File: config.mk
export PLATFORM = ihp-sg13g2
export DESIGN_NAME = fetch_stage
export DESIGN_NICKNAME = d
export VERILOG_FILES = /design/src/rtl/fetch_stage_pkg.sv /design/src/rtl/fetch_stage_next_pc_sel.sv /design/src/rtl/fetch_stage.sv
export SDC_FILE = /design/constraint.sdc
export NUM_CORES = 1
export LEC_CHECK = 0
export BUFFER_PORTS_ARGS = -buffer_cell sg13g2_buf_4
export CORE_MARGIN = 24
export CORE_UTILIZATION = 53
export DETAILED_ROUTE_END_ITERATION = 12
export GPL_TIMING_DRIVEN = 0
export PLACE_DENSITY_LB_ADDON = 0.2
export SYNTH_ARGS = -nofsm -noshare
export SYNTH_HDL_FRONTEND = slang
export SYNTH_SLANG_ARGS = --single-unit
File: constraint.sdc
create_clock -name clk -period 2.6 [get_ports clk]
set_input_delay 0.26 -clock clk [delete_from_list [all_inputs] [get_ports clk]]
set_output_delay 0.26 -clock clk [all_outputs]
set_load 0.03 [all_outputs]
File: src/rtl/fetch_stage_pkg.sv
`default_nettype none
// ============================================================================
//  Module      : fetch_stage_pkg
//  Description : Shared definitions for the MIPS instruction-fetch stage:
//                opcode constants, default widths, the NOP encoding, the
//                next-PC source enumeration and an immediate sign-extender.
//  Revision    : 1.0 - initial release
// ============================================================================
package fetch_stage_pkg;

    // Primary opcodes (instr[31:26]) of the control-flow instructions that
    // the execute stage resolves and feeds back into fetch.
    localparam logic [5:0]  c_OP_BEQ        = 6'h04;
    localparam logic [5:0]  c_OP_BNE        = 6'h05;
    localparam logic [5:0]  c_OP_J          = 6'h02;

    localparam int          c_INSTR_W_DFLT  = 32;
    localparam logic [31:0] c_NOP           = 32'h0000_0000;

    // Source selected for the next PC value.
    typedef enum logic [1:0] {
        SEL_SEQ  = 2'd0,
        SEL_HOLD = 2'd1,
        SEL_BR   = 2'd2,
        SEL_JUMP = 2'd3
    } pc_sel_e;

    // 16-bit branch immediate sign-extended to 32 bits.
    function automatic logic [31:0] sext16(input logic [15:0] v);
        return {{16{v[15]}}, v};
    endfunction

endpackage
`default_nettype wire

File: src/rtl/fetch_stage_next_pc_sel.sv
`default_nettype none
// ============================================================================
//  Module      : next_pc_sel
//  Description : Combinational next-PC computation for the fetch stage.
//                Resolves taken branches / jumps from EX and applies the
//                priority redirect > stall > sequential advance.
//  Ports       : pc            current PC
//                stall         hold request from decode
//                ex_*          branch/jump resolution of the EX instruction
//                pc_plus       pc + PC_INC (wraps modulo 2^ADDR_W)
//                next_pc       value the PC register loads on the next edge
//                redirect      taken branch or jump this cycle
//  Revision    : 1.0 - initial release
// ============================================================================
module next_pc_sel
    import fetch_stage_pkg::*;
#(
    parameter int ADDR_W = 8,
    parameter int PC_INC = 1
) (
    input  logic [ADDR_W-1:0] pc,
    input  logic              stall,
    input  logic              ex_branch_eq,
    input  logic              ex_branch_ne,
    input  logic              ex_zero,
    input  logic [ADDR_W-1:0] ex_pc_plus,
    input  logic [15:0]       ex_imm,
    input  logic              ex_jump,
    input  logic [25:0]       ex_jump_target,
    output logic [ADDR_W-1:0] pc_plus,
    output logic [ADDR_W-1:0] next_pc,
    output logic              redirect
);

    logic          w_taken_br;
    logic [31:0]   w_br_sum;
    pc_sel_e       w_sel;
    logic          w_unused_bits;

    // Addition done at 32 bits, then truncated: gives the modulo-2^ADDR_W
    // wrap for both forward and backward (negative immediate) branches.
    assign w_br_sum      = {{(32-ADDR_W){1'b0}}, ex_pc_plus} + sext16(ex_imm);
    assign w_unused_bits = ^{ex_jump_target, w_br_sum};

    assign pc_plus    = pc + ADDR_W'(PC_INC);
    // BNE is taken when the ALU result is non-zero.
    assign w_taken_br = (ex_branch_eq & ex_zero) | (ex_branch_ne & ~ex_zero);
    assign redirect   = w_taken_br | ex_jump;

    always_comb begin
        w_sel = SEL_SEQ;
        if (ex_jump) begin
            w_sel = SEL_JUMP;       // jump wins over a simultaneous branch
        end else if (w_taken_br) begin
            w_sel = SEL_BR;
        end else if (stall) begin
            w_sel = SEL_HOLD;
        end
    end

    always_comb begin
        next_pc = pc_plus;
        case (w_sel)
            SEL_JUMP: next_pc = ex_jump_target[ADDR_W-1:0];
            SEL_BR:   next_pc = w_br_sum[ADDR_W-1:0];
            SEL_HOLD: next_pc = pc;
            default:  next_pc = pc_plus;
        endcase
    end

endmodule
`default_nettype wire

File: src/rtl/fetch_stage.sv
`default_nettype none
// ============================================================================
//  Module      : fetch_stage
//  Description : MIPS instruction-fetch stage. Owns the PC register, the
//                IF/ID pipeline register (valid / stall / flush) and a
//                saturating counter of control-flow redirects.
//  Ports       : clk, rst             clock, synchronous active-high reset
//                stall                hold PC and IF/ID
//                imem_addr/imem_rdata combinational instruction memory port
//                ex_*                 branch/jump resolution from EX
//                ifid_*               registered instruction to decode
//                redirect             combinational taken branch / jump
//                redirect_cnt         saturating redirect count
//  Revision    : 1.0 - initial release
// ============================================================================
module fetch_stage
    import fetch_stage_pkg::*;
#(
    parameter int ADDR_W   = 8,
    parameter int INSTR_W  = c_INSTR_W_DFLT,
    parameter int PC_INC   = 1,
    parameter int RESET_PC = 0,
    parameter int CNT_W    = 16
) (
    input  logic               clk,
    input  logic               rst,
    input  logic               stall,
    output logic [ADDR_W-1:0]  imem_addr,
    input  logic [INSTR_W-1:0] imem_rdata,
    input  logic               ex_branch_eq,
    input  logic               ex_branch_ne,
    input  logic               ex_zero,
    input  logic [ADDR_W-1:0]  ex_pc_plus,
    input  logic [15:0]        ex_imm,
    input  logic               ex_jump,
    input  logic [25:0]        ex_jump_target,
    output logic [INSTR_W-1:0] ifid_instr,
    output logic [ADDR_W-1:0]  ifid_pc_plus,
    output logic               ifid_valid,
    output logic               redirect,
    output logic [CNT_W-1:0]   redirect_cnt
);

    logic [ADDR_W-1:0]  r_pc;
    logic [INSTR_W-1:0] r_ifid_instr;
    logic [ADDR_W-1:0]  r_ifid_pc_plus;
    logic               r_ifid_valid;
    logic [CNT_W-1:0]   r_redirect_cnt;

    logic [ADDR_W-1:0]  w_next_pc;
    logic [ADDR_W-1:0]  w_pc_plus;
    logic               w_redirect;

    next_pc_sel #(
        .ADDR_W (ADDR_W),
        .PC_INC (PC_INC)
    ) u_next_pc_sel (
        .pc             (r_pc),
        .stall          (stall),
        .ex_branch_eq   (ex_branch_eq),
        .ex_branch_ne   (ex_branch_ne),
        .ex_zero        (ex_zero),
        .ex_pc_plus     (ex_pc_plus),
        .ex_imm         (ex_imm),
        .ex_jump        (ex_jump),
        .ex_jump_target (ex_jump_target),
        .pc_plus        (w_pc_plus),
        .next_pc        (w_next_pc),
        .redirect       (w_redirect)
    );

    // PC: the selector already folds redirect > stall > advance into next_pc.
    always_ff @(posedge clk) begin
        if (rst) begin
            r_pc <= ADDR_W'(RESET_PC);
        end else begin
            r_pc <= w_next_pc;
        end
    end

    // IF/ID register. A redirect flushes the younger instruction even while
    // stalled; ifid_pc_plus is left as-is since a bubble carries no PC.
    always_ff @(posedge clk) begin
        if (rst) begin
            r_ifid_instr   <= INSTR_W'(c_NOP);
            r_ifid_pc_plus <= '0;
            r_ifid_valid   <= 1'b0;
        end else if (w_redirect) begin
            r_ifid_instr   <= INSTR_W'(c_NOP);
            r_ifid_valid   <= 1'b0;
        end else if (!stall) begin
            r_ifid_instr   <= imem_rdata;
            r_ifid_pc_plus <= w_pc_plus;
            r_ifid_valid   <= 1'b1;
        end
    end

    // Saturating redirect counter.
    always_ff @(posedge clk) begin
        if (rst) begin
            r_redirect_cnt <= '0;
        end else if (w_redirect && (r_redirect_cnt != {CNT_W{1'b1}})) begin
            r_redirect_cnt <= r_redirect_cnt + 1'b1;
        end
    end

    assign imem_addr    = r_pc;
    assign redirect     = w_redirect;
    assign ifid_instr   = r_ifid_instr;
    assign ifid_pc_plus = r_ifid_pc_plus;
    assign ifid_valid   = r_ifid_valid;
    assign redirect_cnt = r_redirect_cnt;

endmodule
`default_nettype wire
==> run_results.csv, run 1 <==
group,metric,value,unit
synthesis,ys.flop_type,"dfrbpq_1",
cts,htreeDepth,4,
timing,max_freq,717,MHz
timing,tns,0,ps
hold_path,hold_path.class,"primary input to flip-flop",
route,viasPerCell,5.26,
pwr,clock_power_share,31.4,%
synthesis,ys_warn_count,1,
floorplanning,core,11000,um^2
synthesis,postSynthCellCount,380,
route,wire_per_inst,24.8,um
route,ant_nets,0,
outcome,violations,"fanout limit",
finish,drive_gt1_share,25.6,%
route,drt-metal2-wl,8.24,mm
timing,slew_headroom,84.8,%
route,metal3_length,6.66,mm
finish,nFillCells,446,
setup_path,worstPathArrival,1600,ps
route,dr.pass1.iters,4,
hold_path,holdPathStages,4,
finish,area_growth,47.4,%
pwr,switching_share,18.8,%
cts,hold_buffers,0,
floorplanning,die_area,24200,um^2
timing,finalSetupViolCount,0,
setup_path,slowest_stage,"dfrbpq_1",
setup_path,cp-start-kind,"flip-flop",
timing,period_share,53.6,%
timing,fanout_violations,1,
synthesis,synth_seq_area_share,51.9,%
cts,cts_setup_buffers,0,
pwr,power_frac_comb,11.5,%
grt,grt_use_total,8.99,%
route,wl_metal4,486,um
floorplanning,start_util,55.9,%
floorplanning,tap_cells,0,
cts,cts_resized,0,
synthesis,avgSynthCellArea,16.1,um^2
grt,grt_first_pass_wirelength,23.9,mm
setup_path,crit_required,2800,ps
route,wirelength,15.4,mm
pwr,ir_drop,5.15,mV
timing,hold_viol,0,
placement,dp_hpwl,12.7,mm
floorplanning,die_x,156,um
setup_path,cp-startpoint,"imem_addr[0]$_SDFFE_PP0N_",
synthesis,yosysUniqueCellTypes,32,
route,initialDrtViolationCount,219,
route,vias,3264,
floorplanning,die_y,156,um
setup_path,max_stage_delay,270,ps
grt,overflow,0,
cts,cts_tree,"done",
pwr,seqPwrFrac,57.0,%
flow_run,maxCapViolCount,0,
setup_path,crit_type,"flip-flop to flip-flop",
finish,final_nets,696,
cts,clockBufferDepth,2,
grt,grt_start_max_net_pins,17,
grt,antenna_found_initial,0,
cts,cts_sinks,65,
placement,gp_congestion,0.558,
finish,mostFrequentLayoutCell,"buf_4",
placement,portBuffers,127,
floorplanning,rows,27,
synthesis,synth_largest_area_cell,"dfrbpq_1",
synthesis,synth.top_cell.area_share,51.9,%
setup_path,regToRegSetupSlack,1210,ps
pwr,p_leak,194,nW
grt,grt_pass1_vias,3469,
synthesis,synth_area_leaders,"dfrbpq_1, nor2_1, a21oi_1",
synthesis,ys_ff_latch,65,
floorplanning,ios,155,
timing,rsz0062_at_grt,"false",
hold_path,hold_end,"ifid_instr[0]$_SDFFE_PP0N_",
synthesis,syn_area,6130,um^2
cts,cts_buffers,17,
hold_path,min-delay-start,"imem_rdata[0]",
pwr,power_density,274,nW/um^2
cts,clkTransAtPathRegs,30,ps
route,drc,0,
finish,post-route-util,82.3,%
pwr,p_int,2.01,mW
setup_path,r2r-end,"imem_addr[7]$_SDFFE_PP0N_",
setup_path,worstSetupEndpointType,"flip-flop",
setup_path,timing.critical_path.fanout_max,8,
setup_path,path_cells,"and4_1 -> nand4_1 -> nor2_1 -> nand2_1 -> a22oi_1 -> or3_1 -> o21ai_1",
setup_path,reg2regPathDepth,7,
timing,worst_pin_slew,380,ps
route,routed.top_layer,"Metal5",
outcome,status,"finished, violations left",
finish,diodes,0,
timing,skew,5.10,ps
pwr,switching_power,0.467,mW
timing,period_needed,1390,ps
timing,maxSlewViolCount,0,
cts,clk_latency,330,ps
finish,final_cell_mix,"buf_4, dfrbpq_1, tiehi",
cts,cts-root-buf,"buf_4",
setup_path,timing.rr.start,"imem_addr[0]$_SDFFE_PP0N_",
==> flip-flops by register name, indices dropped and copies added (netlist names) <==
register and count:
ifid_instr 32, ifid_pc_plus 8, ifid_valid 1, imem_addr 8, redirect_cnt 16
==> routing by layer <==
| metal | vias up | track usage [%] |
|---|---|---|
| Metal5 | - | 0 |
| Metal4 | 2 | 0.322 |
| Metal3 | 84 | 13.7 |
| Metal2 | 1451 | 23.0 |
| Metal1 | 1727 | - |
==> synthesized netlist by cell type (all sizes together) (9+ instances only) <==
library cell,count
a21oi,44
a221oi,9
buf,20
dfrbpq,65
inv,9
nand2,33
nand2b,9
nor2,64
nor2b,34
o21ai,15
xnor2,19
xor2,13
==> power by group through the flow <==
stage | combinational (mW) | sequential, mW | clock (mW)
5_1_grt | 0.314 | 1.42 | 0.841
4_1_cts | 0.284 | 1.41 | 0.789
6_report | 0.285 | 1.41 | 0.779
3_5_place_dp | 0.282 | 1.43 | 0
3_3_place_gp | 0.268 | 1.43 | 0
2_1_floorplan | 0.121 | 1.45 | 0
==> critical path: cells and delay by family, from the launching register on <==
family / cells / cell delay, ps
simple gates: 5 / 830
compound gates: 2 / 170
flops: 1 / 270
==> logic make-up after synthesis <==
logic type | after synthesis | synth area share [%]
flops | 65 | 51.9
simple gates | 176 | 24.3
xor+xnor | 32 | 7.58
buf+inv | 29 | 3.37
other cells | 1 | 0.118
compound gates | 76 | 12.4
mux | 1 | 0.296
==> through the flow <==
stage | hold WS (ps) | area (um^2) | std cells | worst slack [ps] | total power, mW
detailed placement | 298 | 8560 | 588 | 1010 | 1.71
CTS | 141 | 9040 | 620 | 1210 | 2.49
global route | 129 | 9040 | 620 | 1080 | 2.57
finish | 154 | 9040 | 620 | 1210 | 2.48
global placement | 285 | 8440 | 571 | 1230 | 1.69
floorplan | 361 | 6600 | 444 | 1340 | 1.57
==> cell type report <==
type | instances | area [um^2] | area share, %
flip-flops and latches | 65 | 3180 | 35.2
plain buffers | 20 | 156 | 1.73
inverters | 9 | 50.8 | 0.562
clock inverters | 15 | 81.6 | 0.904
repair buffers | 144 | 1970 | 21.8
clock buffers | 17 | 392 | 4.34
tie cells | 65 | 472 | 5.22
multi-input cells | 285 | 2730 | 30.2
==> worst max path at each step <==
stage	endpoint	slack (ps)	depth (start not counted)
2_1_floorplan	redirect_cnt[13]$_SDFFE_PP0P_	1340	7
3_3_place_gp	ifid_pc_plus[5]$_SDFFE_PP0P_	1230	9
3_5_place_dp	ifid_instr[25]$_SDFFE_PP0N_	1010	9
4_1_cts	imem_addr[7]$_SDFFE_PP0N_	1210	7
5_1_grt	imem_addr[7]$_SDFFE_PP0N_	1080	7
6_report	imem_addr[7]$_SDFFE_PP0N_	1210	7
Note: power is estimated with default switching activity, not from simulation.
==> inputs of run 2 (changes only) <==
Settings changed: CORE_UTILIZATION 53 to 45.
Clock period 2.6 ns to 1.2 ns, I/O delays scaled along.
==> run 2 against run 1 <==
The run ends with fanout limit, setup timing unresolved; final cell count increased by 5.2%; via count increased by 1.4%; combinational power increased by 130%; hold slack got worse by 140 ps; final area increased by 4.1%; largest power group unchanged; highest routed layer is now Metal4.
==> run_results.csv, run 2 (synthesis results as in run 1) <==
group,metric,value,unit
route,initialDrtViolationCount,162,
finish,largest_register_ff_count,32,
route,vias,3310,
setup_path,timing.critical_path.fanout_max,5,
timing,skew,2.94,ps
placement,gp_congestion,0.562,
finish,nFillCells,623,
cts,cts-root-buf,"buf_4",
cts,clockBufferDepth,2,
timing,holdWs,16.4,ps
timing,fanout_violations,1,
route,dr.pass1.iters,4,
timing,max_freq,811,MHz
route,wirelength,15.7,mm
timing,rsz0062_at_grt,"true",
flow_run,maxCapViolCount,0,
pwr,power_density,576,nW/um^2
setup_path,crit_required,1410,ps
floorplanning,die_area,27100,um^2
outcome,violations,"fanout limit, setup timing",
hold_path,hold_path.class,"primary input to flip-flop",
cts,clkTransAtPathRegs,30,ps
hold_path,min-delay-start,"imem_rdata[11]",
grt,grt.busiest_layer,"Metal2",
placement,placedInstanceArea,8580,um^2
grt,grt_start_max_net_pins,17,
outcome,status,"finished, violations left",
grt,use_metal3,12.0,%
timing,timing.final.ws_setup,-32.3,ps
cts,htreeDepth,4,
placement,dp_slack,-288,ps
floorplanning,die_y,165,um
route,viasPerCell,5.08,
setup_path,worstPathArrival,1440,ps
setup_path,regToRegSetupSlack,-30,ps
finish,stdcell_area,9410,um^2
grt,grt_pass1_vias,3388,
setup_path,cp-start-kind,"flip-flop",
finish,mostFrequentLayoutCell,"buf_4",
finish,drive_gt1_share,28.4,%
grt,antenna_found_initial,0,
cts,clk_latency,330,ps
setup_path,worstSetupEndpointType,"flip-flop",
setup_path,timing.rr.start,"redirect_cnt[9]$_SDFFE_PP0P_",
floorplanning,ios,155,
pwr,p_leak,312,nW
pwr,power,5.42,mW
timing,period_needed,1230,ps
route,ant_nets,0,
floorplanning,tap_cells,0,
finish,final_nets,728,
grt,overflow,0,
floorplanning,start_util,46.4,%
route,drc,0,
timing,period_share,103,%
floorplanning,core,13200,um^2
grt,grt_first_pass_wirelength,23.5,mm
cts,cts_sinks,65,
grt,grt_use_metal2,20.5,%
placement,dp_hpwl,12.6,mm
timing,slew_headroom,86.2,%
timing,hold_viol,0,
cts,cts_buffers,17,
timing,finalSetupViolCount,3,
pwr,ir_drop,7.62,mV
setup_path,cp-startpoint,"redirect_cnt[9]$_SDFFE_PP0P_",
placement,portBuffers,127,
grt,grt_use_total,7.90,%
floorplanning,die_x,165,um
finish,diodes,0,
cts,cts_tree,"done",
floorplanning,rows,30,
finish,area_growth,53.4,%
route,wire_per_inst,24.1,um
setup_path,crit_type,"flip-flop to flip-flop",
timing,worst_pin_slew,345,ps
finish,final_cell_mix,"buf_4, tiehi, nor2_1",
timing,maxSlewViolCount,0,
grt,use_metal4,0.152,%
[run 2: changes by cell type in the layout (fill, tap and decap cells not counted), sizes merged]
cell,previous run,this run
dlygate4sd3,0,8
buf,181,205
[run 2: report_power, final]
group | internal [mW] | switching (mW)
clock | 1.04 | 0.667
sequential | 3.02 | 0.0423
combinational | 0.319 | 0.327
[run 2: layer usage]
metal | up-vias | wire, um
Metal5 | - | 0
Metal4 | 0 | 425
Metal3 | 64 | 6890
Metal2 | 1463 | 8390
Metal1 | 1783 | -
[run 2: cell type report]
type / count / area, um^2 / share of cell area [%]
Tie cell: 65 / 472 / 5.01
Inverter: 9 / 50.8 / 0.540
Clock inverter: 15 / 81.6 / 0.868
Sequential cell: 65 / 3210 / 34.1
Clock buffer: 17 / 392 / 4.17
Timing Repair Buffer: 176 / 2290 / 24.3
Multi-Input combinational cell: 285 / 2760 / 29.3
Buffer: 20 / 156 / 1.66
[run 2: worst paths after layout]
check,cells past startpoint,to
setup / recovery,8,redirect_cnt[7]$_SDFFE_PP0P_
hold / removal,4,ifid_instr[11]$_SDFFE_PP0N_
setup reg to reg,8,redirect_cnt[7]$_SDFFE_PP0P_
hold reg to reg,2,redirect_cnt[11]$_SDFFE_PP0P_
[run 2: worst max-delay path: stages, from the launching register on]
cell,delay (ps)
dfrbpq_2,200
nand4_1,180
nor4_2,230
buf_1,110
buf_1,90
nor3_2,60
nand3_1,80
xor2_1,120
nor2_1,40
[run 2: through the flow]
stage	std cells	TNS [ps]	utilization [%]
after floorplan	444	-1.91	-
after global placement	571	-1350	63.9
after detailed placement	588	-7510	64.9
after CTS	629	-63.2	69.4
after global routing	652	-504	71.1
final	652	-59.8	71.1
[run 2: timing repair]
item | in CTS | in global routing
gates resized for setup | 1 | 12
endpoints found under the setup margin | 5 | 37
setup buffers | 4 | 20
pin swaps | 4 | 14
endpoints found under the hold margin | 5 | 3
hold buffers | 5 | 3
